<file path="config.mk">
export PLATFORM = ihp-sg13g2
export DESIGN_NAME = vga_fb_arbiter
export DESIGN_NICKNAME = d
export VERILOG_FILES = /design/src/rtl/vga_fb_arbiter.sv
export SDC_FILE = /design/constraint.sdc
export NUM_CORES = 1
export LEC_CHECK = 0
export BUFFER_PORTS_ARGS = -buffer_cell sg13g2_buf_2
export CORE_MARGIN = 22
export CORE_UTILIZATION = 40
export DETAILED_ROUTE_END_ITERATION = 8
export GPL_TIMING_DRIVEN = 0
export PLACE_DENSITY_LB_ADDON = 0.12
export SKIP_CTS_REPAIR_TIMING = 1
export SLEW_MARGIN = 40
export SYNTH_ARGS = -nofsm -noshare
export SYNTH_HDL_FRONTEND = slang
export SYNTH_SLANG_ARGS = --single-unit
</file>
<file path="constraint.sdc">
create_clock -name clock -period 1.27 [get_ports clock]
set_input_delay 0.0635 -clock clock [delete_from_list [all_inputs] [get_ports clock]]
set_output_delay 0.0635 -clock clock [all_outputs]
set_load 0.02 [all_outputs]
</file>
<file path="src/rtl/vga_fb_arbiter.sv">
// rtl/vga_fb_arbiter.sv - single-port framebuffer arbiter: VGA scan-out reads win, writer gets spare cycles
// Optional bank double-buffering is enabled by defining VGA_FB_DOUBLE_BUFFER_EN.
module vga_fb_arbiter #(
   parameter int FB_W        = 160,
   parameter int FB_H        = 120,
   parameter int SCALE_SHIFT = 2,
   parameter int ADDR_W      = 15,
   parameter int DATA_W      = 8
) (
   input  logic              clock,
   input  logic              reset_n,
   input  logic              display_enable,
   input  logic [15:0]       row,
   input  logic [15:0]       column,
   input  logic              wr_req,
   input  logic [ADDR_W-1:0] wr_addr,
   input  logic [DATA_W-1:0] wr_data,
   output logic              wr_ack,
   output logic              wr_err,
   input  logic              swap_req,
   output logic              swap_done,
`ifdef VGA_FB_DOUBLE_BUFFER_EN
   output logic [ADDR_W:0]   mem_addr,
`else
   output logic [ADDR_W-1:0] mem_addr,
`endif
   output logic              mem_we,
   output logic [DATA_W-1:0] mem_wdata,
   input  logic [DATA_W-1:0] mem_rdata,
   output logic [DATA_W-1:0] pix_data,
   output logic              pix_valid
);
   typedef enum logic [1:0] {IDLE, DISP_RD, WR} state_t;

`ifdef VGA_FB_DOUBLE_BUFFER_EN
   localparam int MA_W = ADDR_W + 1;
`else
   localparam int MA_W = ADDR_W;
`endif
   localparam logic [15:0]            ROW_LIM    = 16'(FB_H << SCALE_SHIFT);
   localparam logic [ADDR_W:0]        FB_SIZE    = (ADDR_W+1)'(FB_W * FB_H);
   localparam logic [SCALE_SHIFT-1:0] ZERO_PHASE = '0;

   state_t            state;
   logic              disp_slot;
   logic              addr_err;
   logic              rd_d1;
   logic              de_d1;
   logic              de_d2;
   logic [ADDR_W-1:0] disp_row;
   logic [ADDR_W-1:0] disp_col;
   logic [ADDR_W-1:0] disp_addr;
   logic [MA_W-1:0]   rd_full;
   logic [MA_W-1:0]   wr_full;

   assign disp_slot = display_enable && (row < ROW_LIM) && (column[SCALE_SHIFT-1:0] == ZERO_PHASE);
   assign disp_row  = ADDR_W'(row >> SCALE_SHIFT);
   assign disp_col  = ADDR_W'(column >> SCALE_SHIFT);
   assign disp_addr = ADDR_W'(disp_row * ADDR_W'(FB_W)) + disp_col;
   assign addr_err  = {1'b0, wr_addr} >= FB_SIZE;

`ifdef VGA_FB_DOUBLE_BUFFER_EN
   logic disp_bank;
   logic swap_pend;
   logic swap_now;
   logic bank_nxt;

   // The (0,0) read itself already uses the new bank, so the swap is frame-exact.
   assign swap_now = swap_pend && (row == 16'd0) && (column == 16'd0);
   assign bank_nxt = disp_bank ^ swap_now;
   assign rd_full  = {bank_nxt, disp_addr};
   assign wr_full  = {~bank_nxt, wr_addr};

   always_ff @(posedge clock or negedge reset_n) begin
      if (!reset_n) begin
         disp_bank <= 1'b0;
         swap_pend <= 1'b0;
         swap_done <= 1'b0;
      end else begin
         disp_bank <= bank_nxt;
         swap_done <= swap_now;
         if (swap_now)
            swap_pend <= swap_req;
         else if (swap_req)
            swap_pend <= 1'b1;
      end
   end
`else
   logic swap_unused;
   assign swap_unused = swap_req;
   assign swap_done   = 1'b0;
   assign rd_full     = disp_addr;
   assign wr_full     = wr_addr;
`endif

   always_ff @(posedge clock or negedge reset_n) begin
      if (!reset_n) begin
         state     <= IDLE;
         mem_addr  <= '0;
         mem_we    <= 1'b0;
         mem_wdata <= '0;
         wr_ack    <= 1'b0;
         wr_err    <= 1'b0;
      end else if (disp_slot) begin
         state    <= DISP_RD;
         mem_addr <= rd_full;
         mem_we   <= 1'b0;
         wr_ack   <= 1'b0;
         wr_err   <= 1'b0;
      end else if (wr_req && state != WR) begin
         state     <= WR;
         mem_addr  <= wr_full;
         mem_we    <= !addr_err;
         mem_wdata <= wr_data;
         wr_ack    <= 1'b1;
         wr_err    <= addr_err;
      end else begin
         state  <= IDLE;
         mem_we <= 1'b0;
         wr_ack <= 1'b0;
         wr_err <= 1'b0;
      end
   end

   // RAM data arrives one cycle after DISP_RD; visibility is delayed to match.
   always_ff @(posedge clock or negedge reset_n) begin
      if (!reset_n) begin
         rd_d1     <= 1'b0;
         de_d1     <= 1'b0;
         de_d2     <= 1'b0;
         pix_data  <= '0;
         pix_valid <= 1'b0;
      end else begin
         rd_d1     <= (state == DISP_RD);
         de_d1     <= display_enable;
         de_d2     <= de_d1;
         pix_valid <= de_d2;
         if (!de_d2)
            pix_data <= '0;
         else if (rd_d1)
            pix_data <= mem_rdata;
      end
   end
endmodule
</file>
=== Word-level counts from Yosys, hierarchy flattened ===
Cells that the tools add are included.

* Add/subtract/negate cells: 1
* Multiply operators: 1
* $lt $le $gt $ge: 2
* Equality and inequality tests: 3
* Multiplexer cells: 12
* Bitwise logic cells: 1
* Reduce and logical (&&, ||, !) cells: 7

{| class="wikitable"
|+ Operator list
! kind !! count
|-
| two-way mux 15 bit || 2
|-
| < comparator 16 x 9 -> 1 bit, second input constant || 1
|-
| two-way mux 8 bit || 2
|-
| adder 15 x 14 -> 15 bit || 1
|-
| >= comparator 15 bit, second input constant || 1
|-
| multiplier 14 x 3 -> 10 bit, second input constant || 1
|-
| two-way mux 1 bit || 6
|-
| two-way mux 2 bit || 2
|-
| != test 2 bit, second input constant || 2
|-
| logical AND 1 bit || 3
|-
| == test 2 x 1 -> 1 bit, second input constant || 1
|-
| logical NOT 2 bit || 1
|-
| AND reduction 2 bit || 1
|-
| nonzero test 2 bit || 1
|-
| logical NOT 1 bit || 1
|-
| inverter 1 bit || 1
|}

* Register bits after elaboration: 40
* Input bits: 68
* Output and inout bits: 36

=== Longest topological paths before layout ===
Gate-level depths: netlist of the first run.

* Word-level depth: 5
* Gate-level depth with buffers: 11
* Gate-level depth less buffers: 9

=== Least setup slack after synthesis of the first run ===
No wires, ideal clock.

* Path kind: input port to flip-flop
* Start: input port row[5]
* End: register mem_addr[13]
* Library setup time: 117 ps
* Data arrival time: 1261 ps
* Path slack: -109 ps
* Stages on the path: 10
* Path through: buf_8 > o21ai_1 > a22oi_1 > a22oi_1 > mux2_2 > nand2b_1 > a221oi_1 > o21ai_1 > a21o_1 > and3_1

* Cells in the longest elaborated chain, start to end: 4
* Elaborated cells on any way between the ends: 7
* Classes of those cells: 1 x add/sub; 1 x mul; 1 x order compare; 1 x mux; 3 x reduce/logical

{| class="wikitable"
|+ Ends and longest elaborated chain
! what !! line !! text
|-
| start, declared || 13 || <nowiki>input logic [15:0] row,</nowiki>
|-
| parallel branches: the longest is 4 deep, another holds adder 15 x 14 -> 15 bit || - ||
|-
| end signal, assigned || 106 || <nowiki>mem_addr <= rd_full;</nowiki>
|-
| end signal, assigned || 112 || <nowiki>mem_addr <= wr_full;</nowiki>
|-
| end, declared || 25 || <nowiki>output logic [ADDR_W-1:0] mem_addr,</nowiki>
|}

Several ways; the timed one is not identified.
A chain may end at the register's enable or synchronous reset.

=== Worst setup path in the final report of the first run ===
* Start: input port row[3]
* End: register mem_addr[13]

Same word-level chain as after synthesis.

==> flow_metrics.py, run 1 <==
metrics = {
    "floorplanning": {
        "tap_cells": 0,
        "coreArea_sq_um": 12300,
        "die_y_microns": 157,
        "io_pins": 104,
        "initial_utilization": 0.413,
        "num_rows": 29,
        "fp.dieW_microns": 157,
        "die_area_sq_um": 24600,
    },
    "logic_synthesis": {
        "yosysTopAreaCell": "dfrbpq_1",
        "synth_area_leaders": "dfrbpq_1, mux2_1, o21ai_1",
        "syn_area_sq_um": 5080,
        "ys_seq_area_frac": 0.376,
        "ys_warn_count": 1,
        "synthDominantCellAreaShare": 0.376,
        "synthCells": 324,
        "syn_nets": 392,
        "yosys.cell_types.count": 33,
        "synthMostInstantiatedCell": "dfrbpq_1",
        "synth_flop_cell": "dfrbpq_1",
        "synth_common_cells": "dfrbpq_1, mux2_1, o21ai_1, nand2_1, nor2_1",
        "syn_avg_cell_area_sq_um": 15.7,
        "synth_seq_cells": 39,
    },
    "grt": {
        "gr-total-overflow": 0,
        "gr-usage-all-layers": 0.0656,
        "grt_max_degree": 9,
        "first_global_vias": 2895,
        "grt_pass1_wl_mm": 18.2,
        "antenna_found_initial": 0,
    },
    "clock_network": {
        "max-clock-path-buffers": 2,
        "h-tree-depth": 3,
        "tritoncts": "built",
        "insertion_delay_ns": 0.22,
        "path_clk_slew_ns": 0.04,
        "clock-sinks": 39,
        "cts_root_buffer": "buf_4",
        "cts_buffers": 9,
    },
    "worst_setup_path": {
        "crit_required_ns": 1.38,
        "arrival_ns": 1.51,
        "startpoint_type": "primary input",
        "regToRegSetupSlack_ns": 0.13,
        "r2r-start": "state[1]$_DFF_PN0_",
        "r2r_end": "mem_addr[3]$_DFFE_PN0P_",
        "crit_path_end_kind": "flip-flop",
        "critPathKind": "in2reg",
        "reg2regPathDepth": 7,
        "cp_max_fo": 8,
    },
    "final_layout": {
        "final_core_util": 0.546,
        "fillers": 736,
        "nets": 546,
        "diodes": 0,
        "final_cells": 477,
        "drive_above_1_share": 0.296,
        "multi_input_area_sq_um": 2830,
        "seq_area_sq_um": 1910,
        "syn_to_final_growth_pct": 32.3,
    },
    "timing": {
        "hold_ws_ns": 0.0284,
        "max_freq_mhz": 717,
        "finalMaxSlewViolations": 0,
        "slew_headroom": 0.901,
        "worstMarginPinSlew_ns": 0.249,
        "skew_ns": 0.00328,
        "period_share": 1.10,
        "layout_setup_ws_ns": -0.124,
        "hold_viol_final": 0,
        "rsz0062_at_grt": "yes",
        "drv_fanout": 0,
        "post-route-min-period_ns": 1.39,
        "setup_viol": 3,
    },
    "route": {
        "drcViolationCount": 0,
        "vias": 2806,
        "wl_per_cell_microns": 25.3,
        "drtIter0Drc": 131,
        "via_per_inst": 5.88,
        "finalWirelength_mm": 12.1,
        "ant_nets": 0,
        "drt-pass1-iter-count": 4,
    },
    "min_path": {
        "hp-class": "in2reg",
        "hold_path_end": "mem_wdata[7]$_DFFE_PN0P_",
        "hold_start": "wr_data[7]",
        "hold_depth": 2,
    },
    "flow_run": {
        "max-cap-violations": 0,
    },
    "status": {
        "status": "finished with violations",
        "violations": "negative setup slack",
    },
    "placement": {
        "pre_cts_ws_ns": -0.788,
        "post-dp-hpwl_mm": 9.59,
        "dpl.cell_count": 441,
        "numPortBuffers": 96,
        "gp_congestion": 0.560,
    },
    "pwr": {
        "power_w": 0.00317,
        "p_leak_nw": 389,
        "powerDensity_nw_per_um2": 471,
        "ir_drop_v": 0.00750,
    },
}
[state kept, by name, summed over array words and instances, names as in the netlist]
| signal | count |
|---|---|
| pix_data | 8 |
| rd_d1 | 1 |
| mem_we | 1 |
| state | 2 |
| de_d1 | 1 |
| de_d2 | 1 |
| mem_wdata | 8 |
| mem_addr | 15 |
| wr_err | 1 |
| pix_valid | 1 |
[layer usage]
| layer | vias up | routed length [microns] | track usage |
|---|---|---|---|
| Metal5 | - | 0 | 0 |
| Metal4 | 0 | 201 | 0 |
| Metal3 | 59 | 5690 | 0.110 |
| Metal2 | 1277 | 6170 | 0.157 |
| Metal1 | 1470 | - | - |
[where the power goes]
group,switching (W),internal [W]
registers,0.0000324,0.00178
logic,0.000405,0.000425
clock network,0.000264,0.000262
total,0.000702,0.00247
[how the worst max path moves through the flow]
stage,end,from
floorplan,mem_addr[13]$_DFFE_PN0P_,row[4]
global placement,mem_addr[14]$_DFFE_PN0P_,row[3]
detailed placement,mem_addr[14]$_DFFE_PN0P_,row[3]
CTS,mem_addr[14]$_DFFE_PN0P_,row[3]
global route,mem_addr[14]$_DFFE_PN0P_,row[3]
finish,mem_addr[13]$_DFFE_PN0P_,row[3]
[final cells by class]
type	instances	share of cell area
plain buffers	18	0.0510
repair buffers	144	0.213
clock inverters	1	0.000809
flip-flops and latches	39	0.284
clock buffers	9	0.0194
inverters	13	0.0111
multi-input cells	252	0.420
tie cells	1	0.00108
[stage by stage]
step / instance area (sq um) / setup TNS [ns]
6_report: 6730 / -0.303
5_1_grt: 6730 / -0.627
4_1_cts: 6240 / -3.82
3_5_place_dp: 6110 / -8.61
3_3_place_gp: 5950 / -4.22
2_1_floorplan: 5080 / -0.136
[logic make-up after synthesis]
logic type	Yosys count	synth area share
mux	39	0.140
simple gates	124	0.219
other cells	1	0.00143
flops	39	0.376
buf+inv	32	0.0700
xor+xnor	19	0.0543
compound gates	70	0.140
[critical path, cell delays in order]
cell	delay (ns)
buf_16	0.06
buf_16	0.07
buf_16	0.07
buf_16	0.07
buf_16	0.07
or2_1	0.12
a21oi_2	0.06
nand3b_1	0.11
buf_2	0.11
nand2_1	0.05
a21o_1	0.14
a221oi_1	0.21
o21ai_1	0.11
a21o_1	0.12
and3_1	0.07
[layout by cell type (no fill, tap or decap), drive strengths merged, types with 8 or more instances in the layout]
master / Yosys / final
nand2b: 9 / 9
nor2: 20 / 20
buf: 19 / 170
inv: 13 / 14
dfrbpq: 39 / 39
nor2b: 9 / 9
a21oi: 14 / 14
a22oi: 8 / 8
o21ai: 33 / 33
mux2: 39 / 39
and2: 13 / 13
or2: 8 / 8
nand2: 26 / 26
a21o: 11 / 11
nand4: 9 / 9
nand3: 11 / 11
xnor2: 17 / 17
(Power assumes the default switching activity.)
==> run 2, diff against run 1 <==
- CORE_UTILIZATION: 40 -> 38
==> run 2 against run 1 <==
Effect of this change: the flow still finishes with violations (negative setup slack); global-route usage is 0.39 points lower; first-iteration DRC count grew 1.5%; die area is 3.8% higher; worst setup slack got worse by 0.038 ns; critical path depth increased by 1; sequential share of layout area increased by 0.40 points; critical endpoint unchanged.
==> flow_metrics.py, run 2 (synthesized netlist as in run 1, its figures left out) <==
metrics = {
    "floorplanning": {
        "num_rows": 30,
        "fp.dieW_microns": 160,
        "coreArea_sq_um": 13100,
        "tap_cells": 0,
        "die_area_sq_um": 25500,
        "initial_utilization": 0.389,
        "io_pins": 104,
        "die_y_microns": 160,
    },
    "worst_setup_path": {
        "cp_cell_sequence": "buf_16, buf_16, buf_16, buf_16, buf_16, buf_2, a21oi_1, a21o_1, nand4_1, nand3_1, buf_1, a21o_1, a221oi_1, o21ai_1, a21o_1, and3_1",
        "regToRegSetupSlack_ns": 0.10,
        "startpoint_type": "primary input",
        "cp_slowest_cell": "a221oi_1",
        "arrival_ns": 1.55,
        "crit_top_cell": "buf_16",
        "crit_required_ns": 1.39,
        "cpPeakStageDelay_ns": 0.20,
        "crit_start": "row[3]",
        "crit_path_end": "mem_addr[13]$_DFFE_PN0P_",
        "crit_path_end_kind": "flip-flop",
        "cp_max_fo": 8,
        "r2r_end": "mem_addr[3]$_DFFE_PN0P_",
        "reg2regPathDepth": 7,
        "r2r-start": "state[1]$_DFF_PN0_",
        "critPathKind": "in2reg",
    },
    "final_layout": {
        "largest_reg_flops": 15,
        "drive_above_1_share": 0.293,
        "mostFrequentLayoutCells": "buf_2, dfrbpq_1, mux2_1",
        "syn_to_final_growth_pct": 30.4,
        "top_regs": "mem_addr (15), mem_wdata (8), pix_data (8)",
        "nets": 540,
        "final_common_cell": "buf_2",
        "diodes": 0,
        "largest-register": "mem_addr",
    },
    "flow_run": {
        "max-cap-violations": 0,
    },
    "pwr": {
        "powerDensity_nw_per_um2": 475,
        "p_leak_nw": 444,
        "ir_drop_v": 0.0103,
    },
    "grt": {
        "first_global_vias": 2782,
        "gr-usage-all-layers": 0.0617,
        "gr-total-overflow": 0,
        "antenna_found_initial": 0,
        "grt_pass1_wl_mm": 17.8,
        "grt_max_degree": 9,
    },
    "route": {
        "dr_wl_metal4_microns": 72,
        "finalWirelength_mm": 12.0,
        "via_per_inst": 5.78,
        "metal2Wirelength_mm": 6.44,
        "drtIter0Drc": 133,
        "drt-pass1-iter-count": 4,
        "drcViolationCount": 0,
        "ant_nets": 0,
        "wl_per_cell_microns": 25.6,
        "vias": 2721,
        "wl_metal3_mm": 5.53,
    },
    "timing": {
        "hold_viol_final": 0,
        "post-route-min-period_ns": 1.43,
        "finalMaxSlewViolations": 0,
        "worstMarginPinSlew_ns": 0.324,
        "rsz0062_at_grt": "yes",
        "setup_viol": 3,
        "period_share": 1.13,
        "skew_ns": 0.00692,
        "drv_fanout": 0,
        "layout_setup_ws_ns": -0.162,
        "hold_ws_ns": 0.0256,
        "slew_headroom": 0.871,
        "max_freq_mhz": 698,
        "setup_tns_ns": -0.429,
    },
    "min_path": {
        "hp-class": "in2reg",
        "hold_depth": 2,
    },
    "clock_network": {
        "h-tree-depth": 3,
        "max-clock-path-buffers": 2,
        "clock-sinks": 39,
        "cts_root_buffer": "buf_4",
        "path_clk_slew_ns": 0.05,
        "tritoncts": "built",
        "insertion_delay_ns": 0.23,
        "cts_buffers": 9,
    },
    "placement": {
        "gp_congestion": 0.569,
        "numPortBuffers": 96,
        "post-dp-hpwl_mm": 9.64,
        "pre_cts_ws_ns": -0.765,
    },
    "status": {
        "violations": "negative setup slack",
        "status": "finished with violations",
    },
}
[run 2: cell count changes in the layout (fill, tap and decap cells not counted)]
| cell | before | now |
|---|---|---|
| nand2_1 | 25 | 26 |
| buf_8 | 7 | 2 |
| nand2_2 | 1 | 0 |
| buf_4 | 17 | 19 |
| buf_1 | 37 | 31 |
| dlygate4sd3_1 | 1 | 3 |
| buf_2 | 103 | 104 |
[run 2: worst min-delay path by stage]
stage / slack [ns] / startpoint / end
after global routing: 0.003 / wr_data[2] / mem_wdata[2]$_DFFE_PN0P_
after detailed placement: 0.16 / display_enable / de_d1$_DFF_PN0_
after floorplan: 0.1 / display_enable / de_d1$_DFF_PN0_
after CTS: -0.08 / display_enable / de_d1$_DFF_PN0_
final: 0.03 / wr_data[7] / mem_wdata[7]$_DFFE_PN0P_
after global placement: 0.16 / display_enable / de_d1$_DFF_PN0_
[run 2: final cells by class]
cell class,count,area (sq um)
buffer,18,305
clock buffer,9,131
clock inverter,1,5.44
fill,774,6430
inverter,13,74.4
multi-input combinational,252,2820
sequential,39,1910
tie,1,7.26
timing repair buffer,138,1380
[run 2: power by group]
part | switching, W | internal (W)
combinational | 0.000398 | 0.000405
clock | 0.000275 | 0.000262
sequential | 0.0000313 | 0.00178
total | 0.000704 | 0.00245
[run 2: worst max-delay path: cells and delay by family]
family / cells / cell delay, ns
compound gates: 6 / 0.75
buf+inv: 7 / 0.49
simple gates: 3 / 0.25
[run 2: through the flow]
| step | std cells | total power [W] | utilization | instance area (sq um) |
|---|---|---|---|---|
| 2_1_floorplan | 324 | 0.00230 | - | 5080 |
| 3_3_place_gp | 420 | 0.00255 | 0.456 | 5950 |
| 3_5_place_dp | 441 | 0.00257 | 0.468 | 6110 |
| 4_1_cts | 451 | 0.00311 | 0.478 | 6240 |
| 5_1_grt | 471 | 0.00329 | 0.508 | 6630 |
| 6_report | 471 | 0.00315 | 0.508 | 6630 |
[run 2: metal layers]
layer   track usage  vias up  part of all wire
Metal2        0.150     1253              0.53
Metal4            0        0            0.0060
Metal1            -     1454                 -
Metal3        0.102       14              0.46
Metal5            0        -                 0
==> run 3, diff against run 2 <==
- CORE_UTILIZATION: 38 -> 30
==> run 3 against run 2 <==
Effect of this change: the run still ends with negative setup slack unresolved; design area is 3.5% higher; cell count rose by 2.3%; clock skew decreased by 0.0028 ns; clock-buffer cell count unchanged; routed wire length up 5.0%; first-iteration DRC count down 21%; sequential share of layout area shrank 0.97 points; core utilization is 9.7 points lower; sequential power about the same; largest cell class unchanged; largest power group unchanged.
==> flow_metrics.py, run 3 (synthesized netlist as in run 1, its figures left out) <==
metrics = {
    "timing": {
        "skew_ns": 0.00413,
        "max_freq_mhz": 710,
        "rsz0062_at_grt": "yes",
        "post-route-min-period_ns": 1.41,
        "setup_viol": 3,
        "hold_viol_final": 0,
        "finalMaxSlewViolations": 0,
        "layout_setup_ws_ns": -0.138,
        "period_share": 1.11,
        "slew_headroom": 0.895,
        "worstMarginPinSlew_ns": 0.263,
        "hold_ws_ns": 0.0240,
        "drv_fanout": 0,
    },
    "pwr": {
        "clkPwrFrac": 0.168,
        "sw_frac_of_total": 0.224,
        "combPwrFrac": 0.267,
        "p_seq_frac": 0.564,
        "ir_drop_v": 0.0109,
        "p_switching_w": 0.000720,
        "intPower_w": 0.00249,
        "powerDensity_nw_per_um2": 468,
        "p_leak_nw": 661,
    },
    "final_layout": {
        "diodes": 0,
        "top_regs": "mem_addr (15), mem_wdata (8), pix_data (8)",
        "mostFrequentLayoutCells": "buf_2, dfrbpq_1, mux2_1",
        "syn_to_final_growth_pct": 35.0,
        "nets": 551,
        "fillers": 1075,
        "drive_above_1_share": 0.313,
        "largest-register": "mem_addr",
        "final_cells": 482,
        "largest_reg_flops": 15,
        "final_core_util": 0.410,
        "final_common_cell": "buf_2",
    },
    "worst_setup_path": {
        "crit_path_end_kind": "flip-flop",
        "cp_num_buf_inv": 4,
        "crit_required_ns": 1.36,
        "cpPeakStageDelay_ns": 0.21,
        "startpoint_type": "primary input",
        "cp_slowest_cell": "and4_2",
        "cp_cell_sequence": "buf_16, buf_16, buf_16, or3_1, nand4_1, and4_2, nor2b_2, a22oi_1, buf_1, nand4_1, nand4_1, or2_1, a221oi_1",
        "crit_family": "simple AND/OR/NAND/NOR gates",
        "arrival_ns": 1.50,
        "cp_max_fo": 7,
        "critPathKind": "in2reg",
    },
    "status": {
        "violations": "negative setup slack",
        "status": "finished with violations",
    },
    "placement": {
        "numPortBuffers": 96,
        "dpl.cell_count": 440,
        "gp_congestion": 0.566,
        "post-dp-hpwl_mm": 10.2,
    },
    "route": {
        "finalWirelength_mm": 12.6,
        "wl_per_cell_microns": 26.2,
        "via_per_inst": 5.68,
        "drcViolationCount": 0,
        "ant_nets": 0,
        "vias": 2739,
        "drt-pass1-iter-count": 4,
        "drtIter0Drc": 105,
    },
    "flow_run": {
        "max-cap-violations": 0,
    },
    "floorplanning": {
        "fp.dieW_microns": 174,
        "coreArea_sq_um": 16700,
        "io_pins": 104,
        "initial_utilization": 0.304,
        "num_rows": 34,
        "die_y_microns": 174,
        "tap_cells": 0,
        "die_area_sq_um": 30300,
    },
    "clock_network": {
        "cts_root_buffer": "buf_4",
        "h-tree-depth": 3,
        "clock-sinks": 39,
        "cts_buffers": 9,
        "path_clk_slew_ns": 0.04,
        "tritoncts": "built",
        "max-clock-path-buffers": 2,
        "insertion_delay_ns": 0.23,
    },
    "grt": {
        "antenna_found_initial": 0,
        "grt_pass1_wl_mm": 18.8,
        "first_global_vias": 2846,
        "grt_max_degree": 9,
        "gr-total-overflow": 0,
        "gr-usage-all-layers": 0.0546,
    },
    "min_path": {
        "hp-class": "in2reg",
    },
}
## run 3: cell count changes in the layout (fill, tap and decap cells not counted), sizes merged
cell / previous run / this run
buf: 162 / 175
dlygate4sd3: 3 / 1
## run 3: power groups by stage
stage	Clock [W]	Sequential, W	Combinational (W)
after floorplan	0	0.00190	0.000400
after detailed placement	0	0.00183	0.000747
after global placement	0	0.00183	0.000730
after global routing	0.000602	0.00182	0.000939
final	0.000541	0.00181	0.000858
after CTS	0.000557	0.00181	0.000751
## run 3: worst min-delay path: stages
cell and delay [ns]:
buf_2 0.06, o21ai_1 0.05, nor3_1 0.04
## run 3: final timing paths
| kind | startpoint | end | slack (ns) | depth (start not counted) |
|---|---|---|---|---|
| min in group asynchronous | reset_n | mem_wdata[2]$_DFFE_PN0P_ | 0.03 | 1 |
| worst max register to register | state[1]$_DFF_PN0_ | mem_addr[1]$_DFFE_PN0P_ | 0.14 | 7 |
| worst min register to register | de_d1$_DFF_PN0_ | de_d2$_DFF_PN0_ | 0.20 | 0 |
| worst max-delay path | row[3] | mem_addr[14]$_DFFE_PN0P_ | -0.14 | 13 |
| max in group asynchronous | reset_n | mem_addr[4]$_DFFE_PN0P_ | 0.68 | 3 |
| worst min-delay path | wr_addr[14] | wr_err$_DFF_PN0_ | 0.02 | 3 |
## run 3: metal layers
metal	track usage	vias up	wire [microns]	part of all wire
Metal2	0.136	1244	6830	0.54
Metal5	0	-	0	0
Metal3	0.0880	14	5730	0.45
Metal4	0	0	77	0.0061
Metal1	-	1481	-	-
## run 3: through the flow
step / power (W) / worst slack (ns) / area (sq um) / setup TNS (ns)
after floorplan: 0.00230 / -0.0681 / 5080 / -0.136
after global placement: 0.00256 / -0.386 / 5950 / -5.53
after detailed placement: 0.00258 / -0.741 / 6100 / -9.75
after CTS: 0.00312 / -0.489 / 6240 / -4.79
after global routing: 0.00336 / -0.212 / 6860 / -0.563
final: 0.00321 / -0.138 / 6860 / -0.294
## run 3: area by class of cell
type | count | area, sq um | share of cell area
Timing Repair Buffer | 149 | 1570 | 0.229
Inverter | 13 | 76.2 | 0.0111
Clock inverter | 1 | 5.44 | 0.000793
Buffer | 18 | 330 | 0.0481
Multi-Input combinational cell | 252 | 2830 | 0.412
Sequential cell | 39 | 1910 | 0.278
Clock buffer | 9 | 131 | 0.0190
Tie cell | 1 | 7.26 | 0.00106
